File: config.mk
export PLATFORM = ihp-sg13g2
export DESIGN_NAME = pipe_latch
export DESIGN_NICKNAME = d
export VERILOG_FILES = /design/src/rtl/cpu_types_pkg.sv /design/src/rtl/sat_counter.sv /design/src/rtl/pipe_latch.sv
export SDC_FILE = /design/constraint.sdc
export NUM_CORES = 1
export LEC_CHECK = 0
export BUFFER_PORTS_ARGS = -buffer_cell sg13g2_buf_4
export CORE_MARGIN = 20
export CORE_UTILIZATION = 40
export DETAILED_ROUTE_END_ITERATION = 10
export GPL_ROUTABILITY_DRIVEN = 0
export HOLD_SLACK_MARGIN = 0.03
export PLACE_DENSITY = 0.65
export SKIP_CTS_REPAIR_TIMING = 1
export SYNTH_ARGS = -nofsm -noshare
export SYNTH_HDL_FRONTEND = slang
export SYNTH_SLANG_ARGS = --single-unit
export TNS_END_PERCENT = 5
File: constraint.sdc
create_clock -name CLK -period 1.7 [get_ports CLK]
set_clock_uncertainty 0.2 [all_clocks]
set_input_delay 0.085 -clock CLK [delete_from_list [all_inputs] [get_ports CLK]]
set_output_delay 0.085 -clock CLK [all_outputs]
set_load 0.02 [all_outputs]
File: src/rtl/cpu_types_pkg.sv
// rtl/cpu_types_pkg.sv - shared pipeline types: latch occupancy states and stage payload structs
//
// Contents:
//   latch_state_t : occupancy of a two-entry pipeline latch (EMPTY/HALF/FULL)
//   idex_t        : ID/EX stage payload bundle carried through pipe_latch
//   IDEX_W        : width of idex_t, used to size pipe_latch DATA_W
package cpu_types_pkg;

    typedef enum logic [1:0] {
        EMPTY = 2'd0,
        HALF  = 2'd1,
        FULL  = 2'd2
    } latch_state_t;

    // ID/EX bundle: decoded control plus register/immediate fields.
    typedef struct packed {
        logic [5:0]  opcode;
        logic [4:0]  rd;
        logic [4:0]  rs1;
        logic [15:0] imm;
    } idex_t;

    localparam int IDEX_W = $bits(idex_t);

endpackage

File: src/rtl/sat_counter.sv
// rtl/sat_counter.sv - saturating event counter
//
// Ports:
//   clk : clock, rising edge
//   rst : asynchronous active-high reset, clears the count
//   inc : count one event this cycle
//   cnt : current count, sticks at all-ones
module sat_counter #(
    parameter int CNT_W = 16
) (
    input  logic             clk,
    input  logic             rst,
    input  logic             inc,
    output logic [CNT_W-1:0] cnt
);

    logic [CNT_W-1:0] cnt_q;
    logic [CNT_W-1:0] cnt_d;

    always_comb begin
        cnt_d = cnt_q;
        if (inc && (cnt_q != '1)) begin
            cnt_d = cnt_q + CNT_W'(1);
        end
    end

    always_ff @(posedge clk or posedge rst) begin
        if (rst) begin
            cnt_q <= '0;
        end else begin
            cnt_q <= cnt_d;
        end
    end

    assign cnt = cnt_q;

endmodule

File: src/rtl/pipe_latch.sv
// rtl/pipe_latch.sv - two-entry skid pipeline latch with valid/ready handshake and flush
//
// Ports:
//   CLK        : clock, rising edge
//   RST        : asynchronous active-high reset
//   in_valid   : upstream presents a payload
//   in_data    : upstream payload (DATA_W bits, e.g. idex_t)
//   in_ready   : latch can accept a payload this cycle (registered decode only)
//   out_valid  : out_data holds a live payload
//   out_data   : payload to downstream (always the main register)
//   out_ready  : downstream consumes out_data this cycle
//   flush      : squash all held payloads
//   stall_cnt  : cycles with out_valid & !out_ready   (PIPE_LATCH_PERF_EN only)
//   bubble_cnt : cycles with !out_valid & !flush      (PIPE_LATCH_PERF_EN only)
//
// Build option: define PIPE_LATCH_PERF_EN to add the saturating performance counters.
module pipe_latch
    import cpu_types_pkg::*;
#(
    parameter int                DATA_W    = 32,
    parameter logic [DATA_W-1:0] RESET_VAL = '0,
    parameter int                CNT_W     = 16
) (
    input  logic              CLK,
    input  logic              RST,
    input  logic              in_valid,
    input  logic [DATA_W-1:0] in_data,
    output logic              in_ready,
    output logic              out_valid,
    output logic [DATA_W-1:0] out_data,
    input  logic              out_ready,
    input  logic              flush
`ifdef PIPE_LATCH_PERF_EN
    ,
    output logic [CNT_W-1:0]  stall_cnt,
    output logic [CNT_W-1:0]  bubble_cnt
`endif
);

    if (CNT_W < 1) begin : g_bad_cnt_w
        $error("pipe_latch: CNT_W must be at least 1");
    end

    latch_state_t      state_q, state_d;
    logic [DATA_W-1:0] main_q, main_d;
    logic [DATA_W-1:0] skid_q, skid_d;
    logic              accept;
    logic              drain;

    // Both handshake outputs decode the state register alone, so in_ready
    // never depends combinationally on out_ready.
    assign in_ready  = (state_q != FULL);
    assign out_valid = (state_q != EMPTY);
    assign out_data  = main_q;

    assign accept = in_valid & in_ready;
    assign drain  = out_valid & out_ready;

    always_comb begin
        state_d = state_q;
        main_d  = main_q;
        skid_d  = skid_q;
        if (flush) begin
            // A concurrent drain has already been seen downstream; a concurrent
            // accept is simply dropped. Data registers keep stale contents.
            state_d = EMPTY;
        end else begin
            case (state_q)
                EMPTY: begin
                    if (accept) begin
                        main_d  = in_data;
                        state_d = HALF;
                    end
                end
                HALF: begin
                    if (accept && drain) begin
                        main_d = in_data;
                    end else if (accept) begin
                        skid_d  = in_data;
                        state_d = FULL;
                    end else if (drain) begin
                        state_d = EMPTY;
                    end
                end
                FULL: begin
                    // in_ready is low here, so only a drain can happen.
                    if (drain) begin
                        main_d  = skid_q;
                        state_d = HALF;
                    end
                end
                default: begin
                    state_d = EMPTY;
                end
            endcase
        end
    end

    always_ff @(posedge CLK or posedge RST) begin
        if (RST) begin
            state_q <= EMPTY;
            main_q  <= RESET_VAL;
            skid_q  <= RESET_VAL;
        end else begin
            state_q <= state_d;
            main_q  <= main_d;
            skid_q  <= skid_d;
        end
    end

`ifdef PIPE_LATCH_PERF_EN
    sat_counter #(
        .CNT_W (CNT_W)
    ) u_stall_cnt (
        .clk (CLK),
        .rst (RST),
        .inc (out_valid & ~out_ready),
        .cnt (stall_cnt)
    );

    sat_counter #(
        .CNT_W (CNT_W)
    ) u_bubble_cnt (
        .clk (CLK),
        .rst (RST),
        .inc (~out_valid & ~flush),
        .cnt (bubble_cnt)
    );
`endif

endmodule

File: ihp-sg13g2_excerpts/config.mk
# Some lines of ihp-sg13g2/config.mk
# The design's config.mk overrides what is set with ?=.
export DONT_USE_CELLS += \
sg13g2_lgcp_1 \
sg13g2_sighold \
sg13g2_slgcp_1 \
sg13g2_dfrbp_2
export IO_PLACER_V ?= Metal2
export IO_PLACER_H ?= Metal3
export MIN_ROUTING_LAYER    ?= Metal2
export MAX_ROUTING_LAYER    ?= Metal5
File: ihp-sg13g2_excerpts/tech.lef
# Some lines of ihp-sg13g2/lef/sg13g2_tech.lef
LAYER Metal1
  TYPE ROUTING ;
  DIRECTION HORIZONTAL ;
  PITCH 0.42 ;
  WIDTH 0.16 ;
END Metal1
LAYER Metal2
  TYPE ROUTING ;
  DIRECTION VERTICAL ;
  PITCH 0.48 ;
  WIDTH 0.20 ;
END Metal2
LAYER Metal3
  TYPE ROUTING ;
  DIRECTION HORIZONTAL ;
  PITCH 0.42 ;
  WIDTH 0.20 ;
END Metal3
LAYER Metal4
  TYPE ROUTING ;
  DIRECTION VERTICAL ;
  PITCH 0.48 ;
  WIDTH 0.20 ;
END Metal4
LAYER Metal5
  TYPE ROUTING ;
  DIRECTION HORIZONTAL ;
  PITCH 0.42 ;
  WIDTH 0.20 ;
END Metal5
# Some lines of ihp-sg13g2/lef/sg13g2_stdcell.lef
SITE CoreSite
  CLASS CORE ;
  SIZE 0.48 BY 3.78 ;
END CoreSite
File: ihp-sg13g2_excerpts/setRC.tcl
# Some lines of ihp-sg13g2/setRC.tcl
# kohm/um and pF/um, for estimates until the routed wires are extracted.
set_layer_rc -layer Metal2 -resistance 2.53519E-03 -capacitance 1.69121E-04
set_layer_rc -layer Metal3 -resistance 1.54329E-03 -capacitance 1.82832E-04
set_layer_rc -layer Metal4 -resistance 6.31424E-04 -capacitance 1.66454E-04
set_layer_rc -layer Metal5 -resistance 6.84051E-04 -capacitance 8.57431E-05
set_wire_rc -signal -resistance 2.07259E-03 -capacitance 1.73072E-04
set_wire_rc -clock -resistance 2.48603E-03 -capacitance 1.44812E-04
File: ihp-sg13g2_excerpts/cells.lib
/* Parts of the Liberty data used for synthesis and timing (excerpt, values as in the source). It
   holds, for a selection of cell families, the type with the most total area after synthesis (run
   1). It also covers part of the worst setup path after layout (run 1). Delay tables are given for
   some arcs of that path. The other tables are samples, cut to their first index points. Everything
   else is left out. */
/* ihp-sg13g2/lib/sg13g2_stdcell_typ_1p20V_25C.lib */
library (sg13g2_stdcell_typ_1p20V_25C) {
  delay_model : table_lookup;
  capacitive_load_unit (1,pf);
  leakage_power_unit : "1pW";
  time_unit : "1ns";
  voltage_unit : "1V";
  nom_temperature : 25;
  nom_voltage : 1.2;
  operating_conditions (sg13g2_stdcell_typ_1p20V_25C) {
    process : 1;
    temperature : 25;
    voltage : 1.2;
  }
  power_lut_template (POWER_7x7ds1) {
    variable_1 : input_transition_time;
    variable_2 : total_output_net_capacitance;
  }
  lu_table_template (TIMING_DELAY_7x7ds1) {
    variable_1 : input_net_transition;
    variable_2 : total_output_net_capacitance;
  }
  power_lut_template (passive_POWER_7x1ds1) {
    variable_1 : input_transition_time;
  }
  cell (sg13g2_buf_8) {
    area : 23.5872;
    cell_leakage_power : 692.69;
    pin (X) {
      direction : "output";
      function : "A";
    }
    pin (A) {
      direction : "input";
      capacitance : 0.00856578;
    }
  }
  cell (sg13g2_dfrbpq_1) {
    area : 48.9888;
    cell_leakage_power : 510.516;
    pin (Q) {
      direction : "output";
      function : "IQ";
      timing () {
        related_pin : "CLK";
        timing_sense : non_unate;
        timing_type : rising_edge;
        cell_fall (TIMING_DELAY_7x7ds1) {
          index_1 ("0.0186, 0.0966, 0.174, 0.3294, 0.6408, 1.263, 2.5074");
          index_2 ("0.001, 0.0234, 0.039, 0.0648, 0.108, 0.18, 0.3");
          values ( \
            "0.154285, 0.209118, 0.243731, 0.300859, 0.396453, 0.555453, 0.820278", \
            "0.191894, 0.246853, 0.281603, 0.338701, 0.434144, 0.593605, 0.857955", \
            "0.217177, 0.272107, 0.306819, 0.363899, 0.459339, 0.618299, 0.883161", \
            "0.253708, 0.308658, 0.343414, 0.400468, 0.495945, 0.654813, 0.919667", \
            "0.304544, 0.359502, 0.394272, 0.451322, 0.546755, 0.705678, 0.97054", \
            "0.373717, 0.428682, 0.463415, 0.520528, 0.615938, 0.774976, 1.03977", \
            "0.460282, 0.51517, 0.549932, 0.607023, 0.702482, 0.861511, 1.12629" \
          );
        }
      }
    }
    pin (CLK) {
      direction : "input";
      capacitance : 0.00276968;
      internal_power () {
        rise_power (passive_POWER_7x1ds1) {
          index_1 ("0.0186, 0.0966, 0.174");
          values ( \
            "0.0110468, 0.0106605, 0.0106869" \
          );
        }
      }
    }
    pin (D) {
      direction : "input";
      capacitance : 0.00141962;
    }
    pin (RESET_B) {
      direction : "input";
      capacitance : 0.00508666;
    }
    ff (IQ,IQN) {
      clear : "RESET_B'";
      clocked_on : "CLK";
      next_state : "D";
    }
  }
  cell (sg13g2_mux2_1) {
    area : 18.144;
    cell_leakage_power : 246.339;
    pin (X) {
      direction : "output";
      function : "(!S*A0)+(S*A1)";
      internal_power () {
        related_pin : "S";
        rise_power (POWER_7x7ds1) {
          index_1 ("0.0186, 0.0966");
          index_2 ("0.001, 0.0234");
          values ( \
            "0.00907677, 0.00945737", \
            "0.00898543, 0.00934673" \
          );
        }
      }
    }
    pin (A0) {
      direction : "input";
      capacitance : 0.00278055;
    }
    pin (A1) {
      direction : "input";
      capacitance : 0.00288461;
    }
    pin (S) {
      direction : "input";
      capacitance : 0.00505031;
    }
  }
  cell (sg13g2_nand2_1) {
    area : 7.2576;
    cell_leakage_power : 81.2456;
    pin (Y) {
      direction : "output";
      function : "!(A*B)";
    }
    pin (A) {
      direction : "input";
      capacitance : 0.00288593;
    }
    pin (B) {
      direction : "input";
      capacitance : 0.00297812;
    }
  }
  cell (sg13g2_nor2b_2) {
    area : 12.7008;
    pin (Y) {
      direction : "output";
      function : "!(A+!B_N)";
      timing () {
        related_pin : "A";
        timing_sense : negative_unate;
        timing_type : combinational;
        cell_rise (TIMING_DELAY_7x7ds1) {
          index_1 ("0.0186, 0.0966, 0.174, 0.3294, 0.6408, 1.263, 2.5074");
          index_2 ("0.001, 0.0468, 0.078, 0.1296, 0.216, 0.36, 0.6");
          values ( \
            "0.0307219, 0.166918, 0.257092, 0.405377, 0.653767, 1.06762, 1.75655", \
            "0.0513053, 0.202243, 0.292557, 0.441398, 0.690123, 1.10406, 1.79484", \
            "0.0617032, 0.235822, 0.327424, 0.476224, 0.724669, 1.13937, 1.82792", \
            "0.0761514, 0.293664, 0.394833, 0.548381, 0.797729, 1.21153, 1.90119", \
            "0.0947806, 0.380969, 0.505954, 0.681406, 0.944173, 1.36145, 2.05083", \
            "0.118572, 0.500238, 0.662401, 0.883606, 1.19224, 1.64553, 2.34493", \
            "0.148311, 0.654464, 0.874507, 1.16672, 1.56439, 2.11179, 2.89584" \
          );
        }
      }
    }
    pin (A) {
      direction : "input";
      capacitance : 0.00567165;
    }
    pin (B_N) {
      direction : "input";
      capacitance : 0.00268047;
    }
  }
}
## The excerpt's cells in the synthesized netlist (run 1)

Instances and area:

| library cell | count | total area (um2) |
|---|---|---|
| dfrbpq_1 | 66 | 3233.3 |
| mux2_1 | 94 | 1705.5 |
| buf_8 | 6 | 141.5 |
| nand2_1 | 3 | 21.8 |
| nor2b_2 | 1 | 12.7 |
| types not in the excerpt (11) | 20 | 201.4 |
| all cells | 190 | 5316.2 |

## Worst setup path after layout (run 1), arc by arc

Loads are pin plus wire capacitance. Wire resistance can move a delay away from a plain table lookup.

- Kind: register to register
- Clock arrival at the launching flip-flop: 0.3291 ns

Arc by arc:

| library cell | arc | edges | input wire delay (ns) | slew at the input (ns) | fanout | load capacitance (pF) | arc delay (ns) | output arrival (ns) |
|---|---|---|---|---|---|---|---|---|
| dfrbpq_1 | CLK->Q | rise->fall | 0.0000 | 0.0324 | 5 | 0.0206 | 0.2088 | 0.5379 |
| nor2b_2 | A->Y | fall->rise | 0.0000 | 0.0707 | 3 | 0.0122 | 0.0801 | 0.6180 |
| nand2_1 | B->Y | rise->fall | 0.0000 | 0.0732 | 2 | 0.0122 | 0.1030 | 0.7210 |
| nor2_2 | B->Y | fall->rise | 0.0002 | 0.0864 | 8 | 0.0529 | 0.2152 | 0.9364 |
| mux2_1 | S->X | rise->fall | 0.0008 | 0.2306 | 1 | 0.0026 | 0.2090 | 1.1462 |
| dlygate4sd3_1 | A->X | fall->fall | 0.0000 | 0.0337 | 1 | 0.0030 | 0.3744 | 1.5206 |

- Arrival: 1.5206 ns
- Required time: 1.7120 ns
- Setup slack: 0.1913 ns

==> results of run 1 <==
## cells in the mapped netlist
library cell,count
mux2_1,94
dfrbpq_1,66
buf_8,6
buf_2,4
nand2_1,3
a21oi_1,2
and2_1,2
inv_1,2
mux2_2,2
o21ai_1,2
or2_1,2
a21oi_2,1
nor2_1,1
nor2_2,1
nor2b_1,1
nor2b_2,1
## worst reg2reg max path, stage delays in order (launching register included)
cell,delay [ns]
dfrbpq_1,0.21
nor2b_2,0.08
nand2_1,0.10
nor2_2,0.22
mux2_1,0.21
dlygate4sd3_1,0.37
## area by class of cell
type	count	area, um^2
clock buffer	17	392
clock inverter	14	76.2
fill	609	5100
inverter	2	10.9
multi-input combinational	112	1890
sequential	66	3230
timing repair buffer	136	1870
## power by group
part / switching [W] / internal [W]
registers: 0.000121 / 0.00257
clock network: 0.000451 / 0.000733
logic: 0.000254 / 0.000465
total: 0.000826 / 0.00377
## flip-flops by register name, indices dropped and copies added, names as in the netlist
register / flops
state_q: 2
skid_q: 32
out_data: 32
## cells by family after synthesis
family,after synthesis,synth area share
AOI/OAI and AO/OA,5,0.00956
muxes,96,0.328
buffers and inverters,12,0.0355
DFF,66,0.608
and+or+nand+nor,11,0.0184
## worst min path at each step
stage / slack (ns) / endpoint / startpoint / cells after the start
3_5_place_dp: 0.03 / state_q[0] / flush / 2
5_1_grt: 0.05 / out_data[27] / in_valid / 5
2_1_floorplan: -0.06 / state_q[0] / flush / 1
3_3_place_gp: 0.02 / state_q[0] / flush / 2
4_1_cts: -0.32 / state_q[0] / flush / 2
6_report: 0.05 / out_data[27] / in_valid / 5
## per-stage QoR
stage                     cells  area, um^2
after floorplan             190        5320
after global placement      278        6390
after detailed placement    278        6390
after CTS                   309        6860
after global routing        347        7480
final                       347        7480
## layer usage
metal,wire [um],part of all wire,GRT usage,vias to the layer above
Metal5,0,0,0,-
Metal4,37,0.0039,0,0
Metal3,4670,0.50,0.0959,8
Metal2,4680,0.50,0.124,871
Metal1,-,-,-,1045
==> results.json, run 1 <==
{
  "die_h_um": 155,
  "period_needed_ns": 1.51,
  "tritoncts": "done",
  "cts_sinks": 66,
  "grt_start_max_net_pins": 17,
  "cp_max_fo": 8,
  "diodes": 0,
  "finalHoldViolations": 0,
  "start_util": 0.423,
  "io_buffer_count": 70,
  "fmax_ghz": 0.663,
  "r2r_end": "skid_q[19]",
  "avgSynthCellArea_um2": 28.0,
  "clock_latency_ns": 0.33,
  "io_pins": 71,
  "drc": 0,
  "worstPathArrival_ns": 1.52,
  "cp_top_family": "simple AND/OR/NAND/NOR gates",
  "fin_tns_setup_ns": 0,
  "hold-worst-slack_ns": 0.0491,
  "slew_headroom": 0.899,
  "synth.distinct_cells": 16,
  "antenna_left": 0,
  "synth-seq-cells": 66,
  "syn_nets": 227,
  "p_leak_nw": 390,
  "design.core.area_um2": 12600,
  "crit_path_end_kind": "flip-flop",
  "nNetsFinal": 372,
  "yosysWarnings": 1,
  "wire_per_inst_um": 27.1,
  "required_ns": 1.71,
  "antenna_found_initial": 0,
  "cts_buffers": 17,
  "synthCells": 190,
  "cp-startpoint": "state_q[1]",
  "violations": "fanout limit",
  "rsz0062_at_grt": "false",
  "dr_total_vias": 1924,
  "r2r_setup_slack_ns": 0.19,
  "track_usage": 0.0541,
  "die_area_um2": 24100,
  "first_iter_violations": 60,
  "synth_top_cell_by_area": "dfrbpq_1",
  "die_w_um": 155,
  "max_cap_violations": 0,
  "worst-path-stages": 5,
  "syn2layout_area_growth_pct": 40.7,
  "status": "complete, but fails checks",
  "worst_setup_path_start_kind": "flip-flop",
  "slew_violations": 0,
  "finalCritPeriodShare": 0.887,
  "reg2reg_depth": 5,
  "dpl.hpwl_um": 6910,
  "cpMaxStageDelayCell": "dlygate4sd3_1",
  "cts.reportedPaths.clkPinSlew_ns": 0.03,
  "cts_buffer_depth": 2,
  "slowest_delay_ns": 0.37,
  "syn_area_um2": 5320,
  "power.density_nw_per_um2": 614,
  "root_buffer": "buf_4",
  "grt_pass1_vias": 2023,
  "nWellTaps": 0,
  "critPathKind": "reg2reg",
  "final_util": 0.595,
  "drt_first_pass_iters": 4,
  "pre_cts_slack_ns": 0.275,
  "final_common_cell": "mux2_1",
  "setup-violations-final": 0,
  "irDropWorstVdd_mv": 5.48,
  "wl_um": 9390,
  "crit_end": "skid_q[19]",
  "routed_via_density": 5.54,
  "ys_seq_area_frac": 0.608,
  "netlist_top_cells_area": "dfrbpq_1 61%, mux2_1 32%, buf_8 2.7%",
  "grt_first_pass_wirelength_um": 13900,
  "rows": 29,
  "worst_pin_slew_ns": 0.253,
  "synth_top_area_share": 0.608,
  "overflow": 0,
  "fanout_violations": 1,
  "r2r_start": "state_q[1]",
  "hp-class": "in2reg",
  "power_w": 0.00459,
  "cp_num_buf_inv": 1,
  "worstPathCellList": "nor2b_2 > nand2_1 > nor2_2 > mux2_1 > dlygate4sd3_1",
  "h-tree-depth": 4,
  "drive_gt1_frac": 0.285,
  "setup_slack_ns": 0.191,
  "final_cell_mix": "94 x mux2_1, 72 x buf_4, 66 x dfrbpq_1"
}
(Power assumes the default switching activity.)
==> run 2, diff against run 1 <==
CORE_UTILIZATION = 45   (was 40)
PLACE_DENSITY = 0.72   (was 0.65)
==> run 2 against run 1 <==
  * The flow still finishes with violations (fanout limit)
  * Combinational power rose by 4.3%
  * Register-to-register slack improved by 0.04 ns
  * Non-clock buffer count rose by 1
  * Critical path type unchanged
==> results.json, run 2 (synthesis results as in run 1) <==
{
  "grt_first_pass_wirelength_um": 13700,
  "track_usage": 0.0586,
  "clkPwrFrac": 0.256,
  "die_w_um": 149,
  "drc": 0,
  "rows": 28,
  "final_cell_mix": "94 x mux2_1, 75 x buf_4, 66 x dfrbpq_1",
  "status": "complete, but fails checks",
  "drt_first_pass_iters": 4,
  "cts.reportedPaths.clkPinSlew_ns": 0.03,
  "power.density_nw_per_um2": 613,
  "diodes": 0,
  "busiest_layer": "Metal2",
  "rsz0062_at_grt": "false",
  "cts_buffer_depth": 2,
  "period_needed_ns": 1.47,
  "irDropWorstVdd_mv": 6.17,
  "tritoncts": "done",
  "dpl.hpwl_um": 6900,
  "antenna_found_initial": 0,
  "start_util": 0.463,
  "syn2layout_area_growth_pct": 42.2,
  "h-tree-depth": 4,
  "overflow": 0,
  "die_h_um": 149,
  "wl_um": 9450,
  "violations": "fanout limit",
  "drive_gt1_frac": 0.287,
  "switching_share": 0.181,
  "nNetsFinal": 373,
  "grt_use_metal3": 0.102,
  "crit_path_end_kind": "flip-flop",
  "p_leak_nw": 321,
  "cts_buffers": 17,
  "setup_slack_ns": 0.234,
  "finalCritPeriodShare": 0.862,
  "max_cap_violations": 0,
  "net-switching-power_w": 0.000838,
  "dr_total_vias": 1876,
  "die_area_um2": 22100,
  "wire_per_inst_um": 27.2,
  "final_common_cell": "mux2_1",
  "grt_start_max_net_pins": 17,
  "fmax_ghz": 0.682,
  "slew_headroom": 0.901,
  "routed_via_density": 5.39,
  "p_seq_frac": 0.582,
  "nWellTaps": 0,
  "antenna_left": 0,
  "root_buffer": "buf_4",
  "cellInternalPower_w": 0.00379,
  "pre_cts_slack_ns": 0.304,
  "grt_pass1_vias": 2014,
  "first_iter_violations": 95,
  "grt_util_metal2": 0.136,
  "required_ns": 1.72,
  "fin_tns_setup_ns": 0,
  "setup-violations-final": 0,
  "finalHoldViolations": 0,
  "fanout_violations": 1,
  "grt_util_metal4": 0,
  "io_buffer_count": 70,
  "slew_violations": 0,
  "cts_sinks": 66,
  "design.core.area_um2": 11500,
  "worst_pin_slew_ns": 0.247,
  "hp-class": "in2reg",
  "io_pins": 71,
  "worst_setup_path_start_kind": "flip-flop",
  "critPathKind": "reg2reg",
  "worstPathArrival_ns": 1.48,
  "combinationalPowerShare": 0.162,
  "cp_max_fo": 6,
  "clock_latency_ns": 0.33
}
[run 2: cell types whose count changed in the layout (fill, tap and decap cells not counted), sizes merged]
cell,previous run,this run
dlygate4sd3,38,41
buf,115,113
[run 2: path summary, 6_finish.rpt]
kind	start	to	slack, ns	cells after the start
setup reg to reg	state_q[1]	skid_q[26]	0.23	5
setup / recovery	state_q[1]	skid_q[26]	0.23	5
min in group asynchronous	RST	skid_q[18]	0.28	3
hold reg to reg	skid_q[24]	skid_q[24]	0.12	1
hold / removal	in_valid	out_data[17]	0.05	5
max in group asynchronous	RST	out_data[4]	0.57	5
[run 2: final cells by class]
cell class                 instances  area, um^2
fill                             516        3920
sequential                        66        3230
timing repair buffer             137        1950
multi-input combinational        112        1890
clock buffer                      17         392
clock inverter                    14        76.2
inverter                           2        10.9
[run 2: per-stage QoR]
step / std cells / hold slack [ns] / instance area [um^2] / total power, W / utilization
4_1_cts: 307 / -0.324 / 6890 / 0.00458 / 0.600
2_1_floorplan: 190 / -0.0622 / 5320 / 0.00306 / -
3_5_place_dp: 276 / 0.0337 / 6420 / 0.00339 / 0.559
3_3_place_gp: 276 / 0.0244 / 6420 / 0.00337 / 0.559
6_report: 348 / 0.0470 / 7560 / 0.00463 / 0.659
5_1_grt: 348 / 0.0558 / 7560 / 0.00480 / 0.659
[run 2: metal layers]
layer	vias to the layer above	wire, um
Metal1	1042	-
Metal2	830	5030
Metal3	4	4410
Metal4	0	9
Metal5	-	0
[run 2: critical path, stage by stage (launching register included)]
cell,delay (ns)
dfrbpq_1,0.21
nor2b_2,0.08
nand2_1,0.10
nor2_2,0.18
mux2_1,0.20
dlygate4sd3_1,0.38
[run 2: power by group through the flow]
stage	clock network (W)	registers, W	logic (W)
after CTS	0.00120	0.00270	0.000675
after global placement	0	0.00271	0.000661
after floorplan	0	0.00276	0.000297
after detailed placement	0	0.00271	0.000676
final	0.00119	0.00269	0.000750
after global routing	0.00127	0.00273	0.000804
==> run 3, diff against run 2 <==
CORE_UTILIZATION = 49   (was 45)
PLACE_DENSITY = 0.78   (was 0.72)
==> run 3 against run 2 <==
  * The flow still finishes with violations (fanout limit)
  * Via count is 2.9% higher
  * Wire length is 0.19% higher
  * Global-route usage is 0.20 points higher
  * Sequential cell count stayed put
  * Core utilization is 7.8 points higher
  * First-iteration DRC count is 51% lower
  * Highest routed layer unchanged
==> results.json, run 3 (synthesis results as in run 1) <==
{
  "status": "complete, but fails checks",
  "violations": "fanout limit",
  "nNetsFinal": 371,
  "grt_first_pass_wirelength_um": 13800,
  "cts.reportedPaths.clkPinSlew_ns": 0.03,
  "die_w_um": 144,
  "fin_tns_setup_ns": 0,
  "worst_setup_path_start_kind": "flip-flop",
  "place_area_um2": 6390,
  "drt_first_pass_iters": 4,
  "drive_gt1_frac": 0.292,
  "required_ns": 1.71,
  "track_usage": 0.0606,
  "start_util": 0.522,
  "dr_wl_metal3_um": 4330,
  "postLayoutCellArea_um2": 7510,
  "dr_total_vias": 1931,
  "combinationalPowerShare": 0.161,
  "fillCellCount": 405,
  "crit_path_end_kind": "flip-flop",
  "fmax_ghz": 0.698,
  "diodes": 0,
  "net-switching-power_w": 0.000837,
  "nWellTaps": 0,
  "antenna_found_initial": 0,
  "finalHoldViolations": 0,
  "switching_share": 0.181,
  "die_h_um": 144,
  "cts_sinks": 66,
  "antenna_left": 0,
  "worstPathCellList": "nor2b_2 > nand2_1 > nor2_2 > mux2_1 > dlygate4sd3_1",
  "dpl.hpwl_um": 6980,
  "clock_latency_ns": 0.33,
  "io_pins": 71,
  "syn2layout_area_growth_pct": 41.2,
  "tritoncts": "done",
  "slew_headroom": 0.901,
  "drc": 0,
  "max_cap_violations": 0,
  "slowest_delay_ns": 0.38,
  "routed-wl-metal4_um": 46,
  "rows": 26,
  "routed_via_density": 5.58,
  "period_needed_ns": 1.43,
  "hold-worst-slack_ns": 0.0495,
  "p_leak_nw": 245,
  "cp_max_fo": 6,
  "worst_pin_slew_ns": 0.249,
  "wl_metal2_um": 5100,
  "clkPwrFrac": 0.254,
  "overflow": 0,
  "wl_um": 9470,
  "cpMaxStageDelayCell": "dlygate4sd3_1",
  "final_cell_mix": "94 x mux2_1, 72 x buf_4, 66 x dfrbpq_1",
  "critPathKind": "reg2reg",
  "finalCritPeriodShare": 0.843,
  "rsz0062_at_grt": "false",
  "cellInternalPower_w": 0.00378,
  "power_w": 0.00462,
  "hp-class": "in2reg",
  "worstPathArrival_ns": 1.44,
  "p_seq_frac": 0.584,
  "io_buffer_count": 70,
  "h-tree-depth": 4,
  "reg2reg_depth": 5,
  "setup-violations-final": 0,
  "cts_buffers": 17,
  "power.density_nw_per_um2": 615,
  "hold_depth": 5,
  "grt_start_max_net_pins": 17,
  "irDropWorstVdd_mv": 4.70,
  "die_area_um2": 20800,
  "cts_buffer_depth": 2,
  "slew_violations": 0,
  "wire_per_inst_um": 27.4,
  "grt_pass1_vias": 2020,
  "final_common_cell": "mux2_1",
  "design.core.area_um2": 10200,
  "fanout_violations": 1,
  "root_buffer": "buf_4",
  "first_iter_violations": 47
}
## run 3: cell count changes in the layout (fill, tap and decap cells not counted), sizes merged
cell         delta
buf             -1
dlygate4sd3     -1
## run 3: area by class of cell
type	instances	area [um^2]	share of cell area
clock buffer	17	392	0.0522
clock inverter	14	76.2	0.0101
inverter	2	10.9	0.00145
multi-input combinational	112	1890	0.252
sequential	66	3230	0.431
timing repair buffer	135	1900	0.253
## run 3: metal layers
metal | track usage | up-vias | part of all wire
Metal1 | - | 1032 | -
Metal2 | 0.145 | 888 | 0.54
Metal3 | 0.102 | 11 | 0.46
Metal4 | 0 | 0 | 0.0049
Metal5 | 0 | - | 0
## run 3: worst max-delay path: cells and delay by family (launching register included)
family | cells | cell delay [ns]
buffers and inverters | 1 | 0.38
flip-flops | 1 | 0.21
AND/OR/NAND/NOR | 3 | 0.33
multiplexers | 1 | 0.20
## run 3: path summary, 6_finish.rpt
kind | to | slack (ns) | start
worst max-delay path | skid_q[22] | 0.27 | state_q[1]
worst max register to register | skid_q[22] | 0.27 | state_q[1]
worst min-delay path | out_data[26] | 0.05 | in_valid
min in group asynchronous | out_data[4] | 0.27 | RST
worst min register to register | skid_q[2] | 0.12 | skid_q[2]
max in group asynchronous | out_data[5] | 0.60 | RST
## run 3: power by group through the flow
stage | Sequential [W] | Combinational, W | Clock [W]
floorplan | 0.00276 | 0.000297 | 0
global placement | 0.00271 | 0.000658 | 0
detailed placement | 0.00272 | 0.000672 | 0
CTS | 0.00270 | 0.000676 | 0.00119
global route | 0.00273 | 0.000794 | 0.00126
finish | 0.00270 | 0.000745 | 0.00118
## run 3: per-stage QoR
| stage | util | std cells | worst slack, ns |
|---|---|---|---|
| after floorplan | - | 190 | 0.0528 |
| after global placement | 0.627 | 275 | 0.312 |
| after detailed placement | 0.627 | 275 | 0.299 |
| after CTS | 0.673 | 306 | 0.295 |
| after global routing | 0.737 | 346 | 0.221 |
| final | 0.737 | 346 | 0.267 |
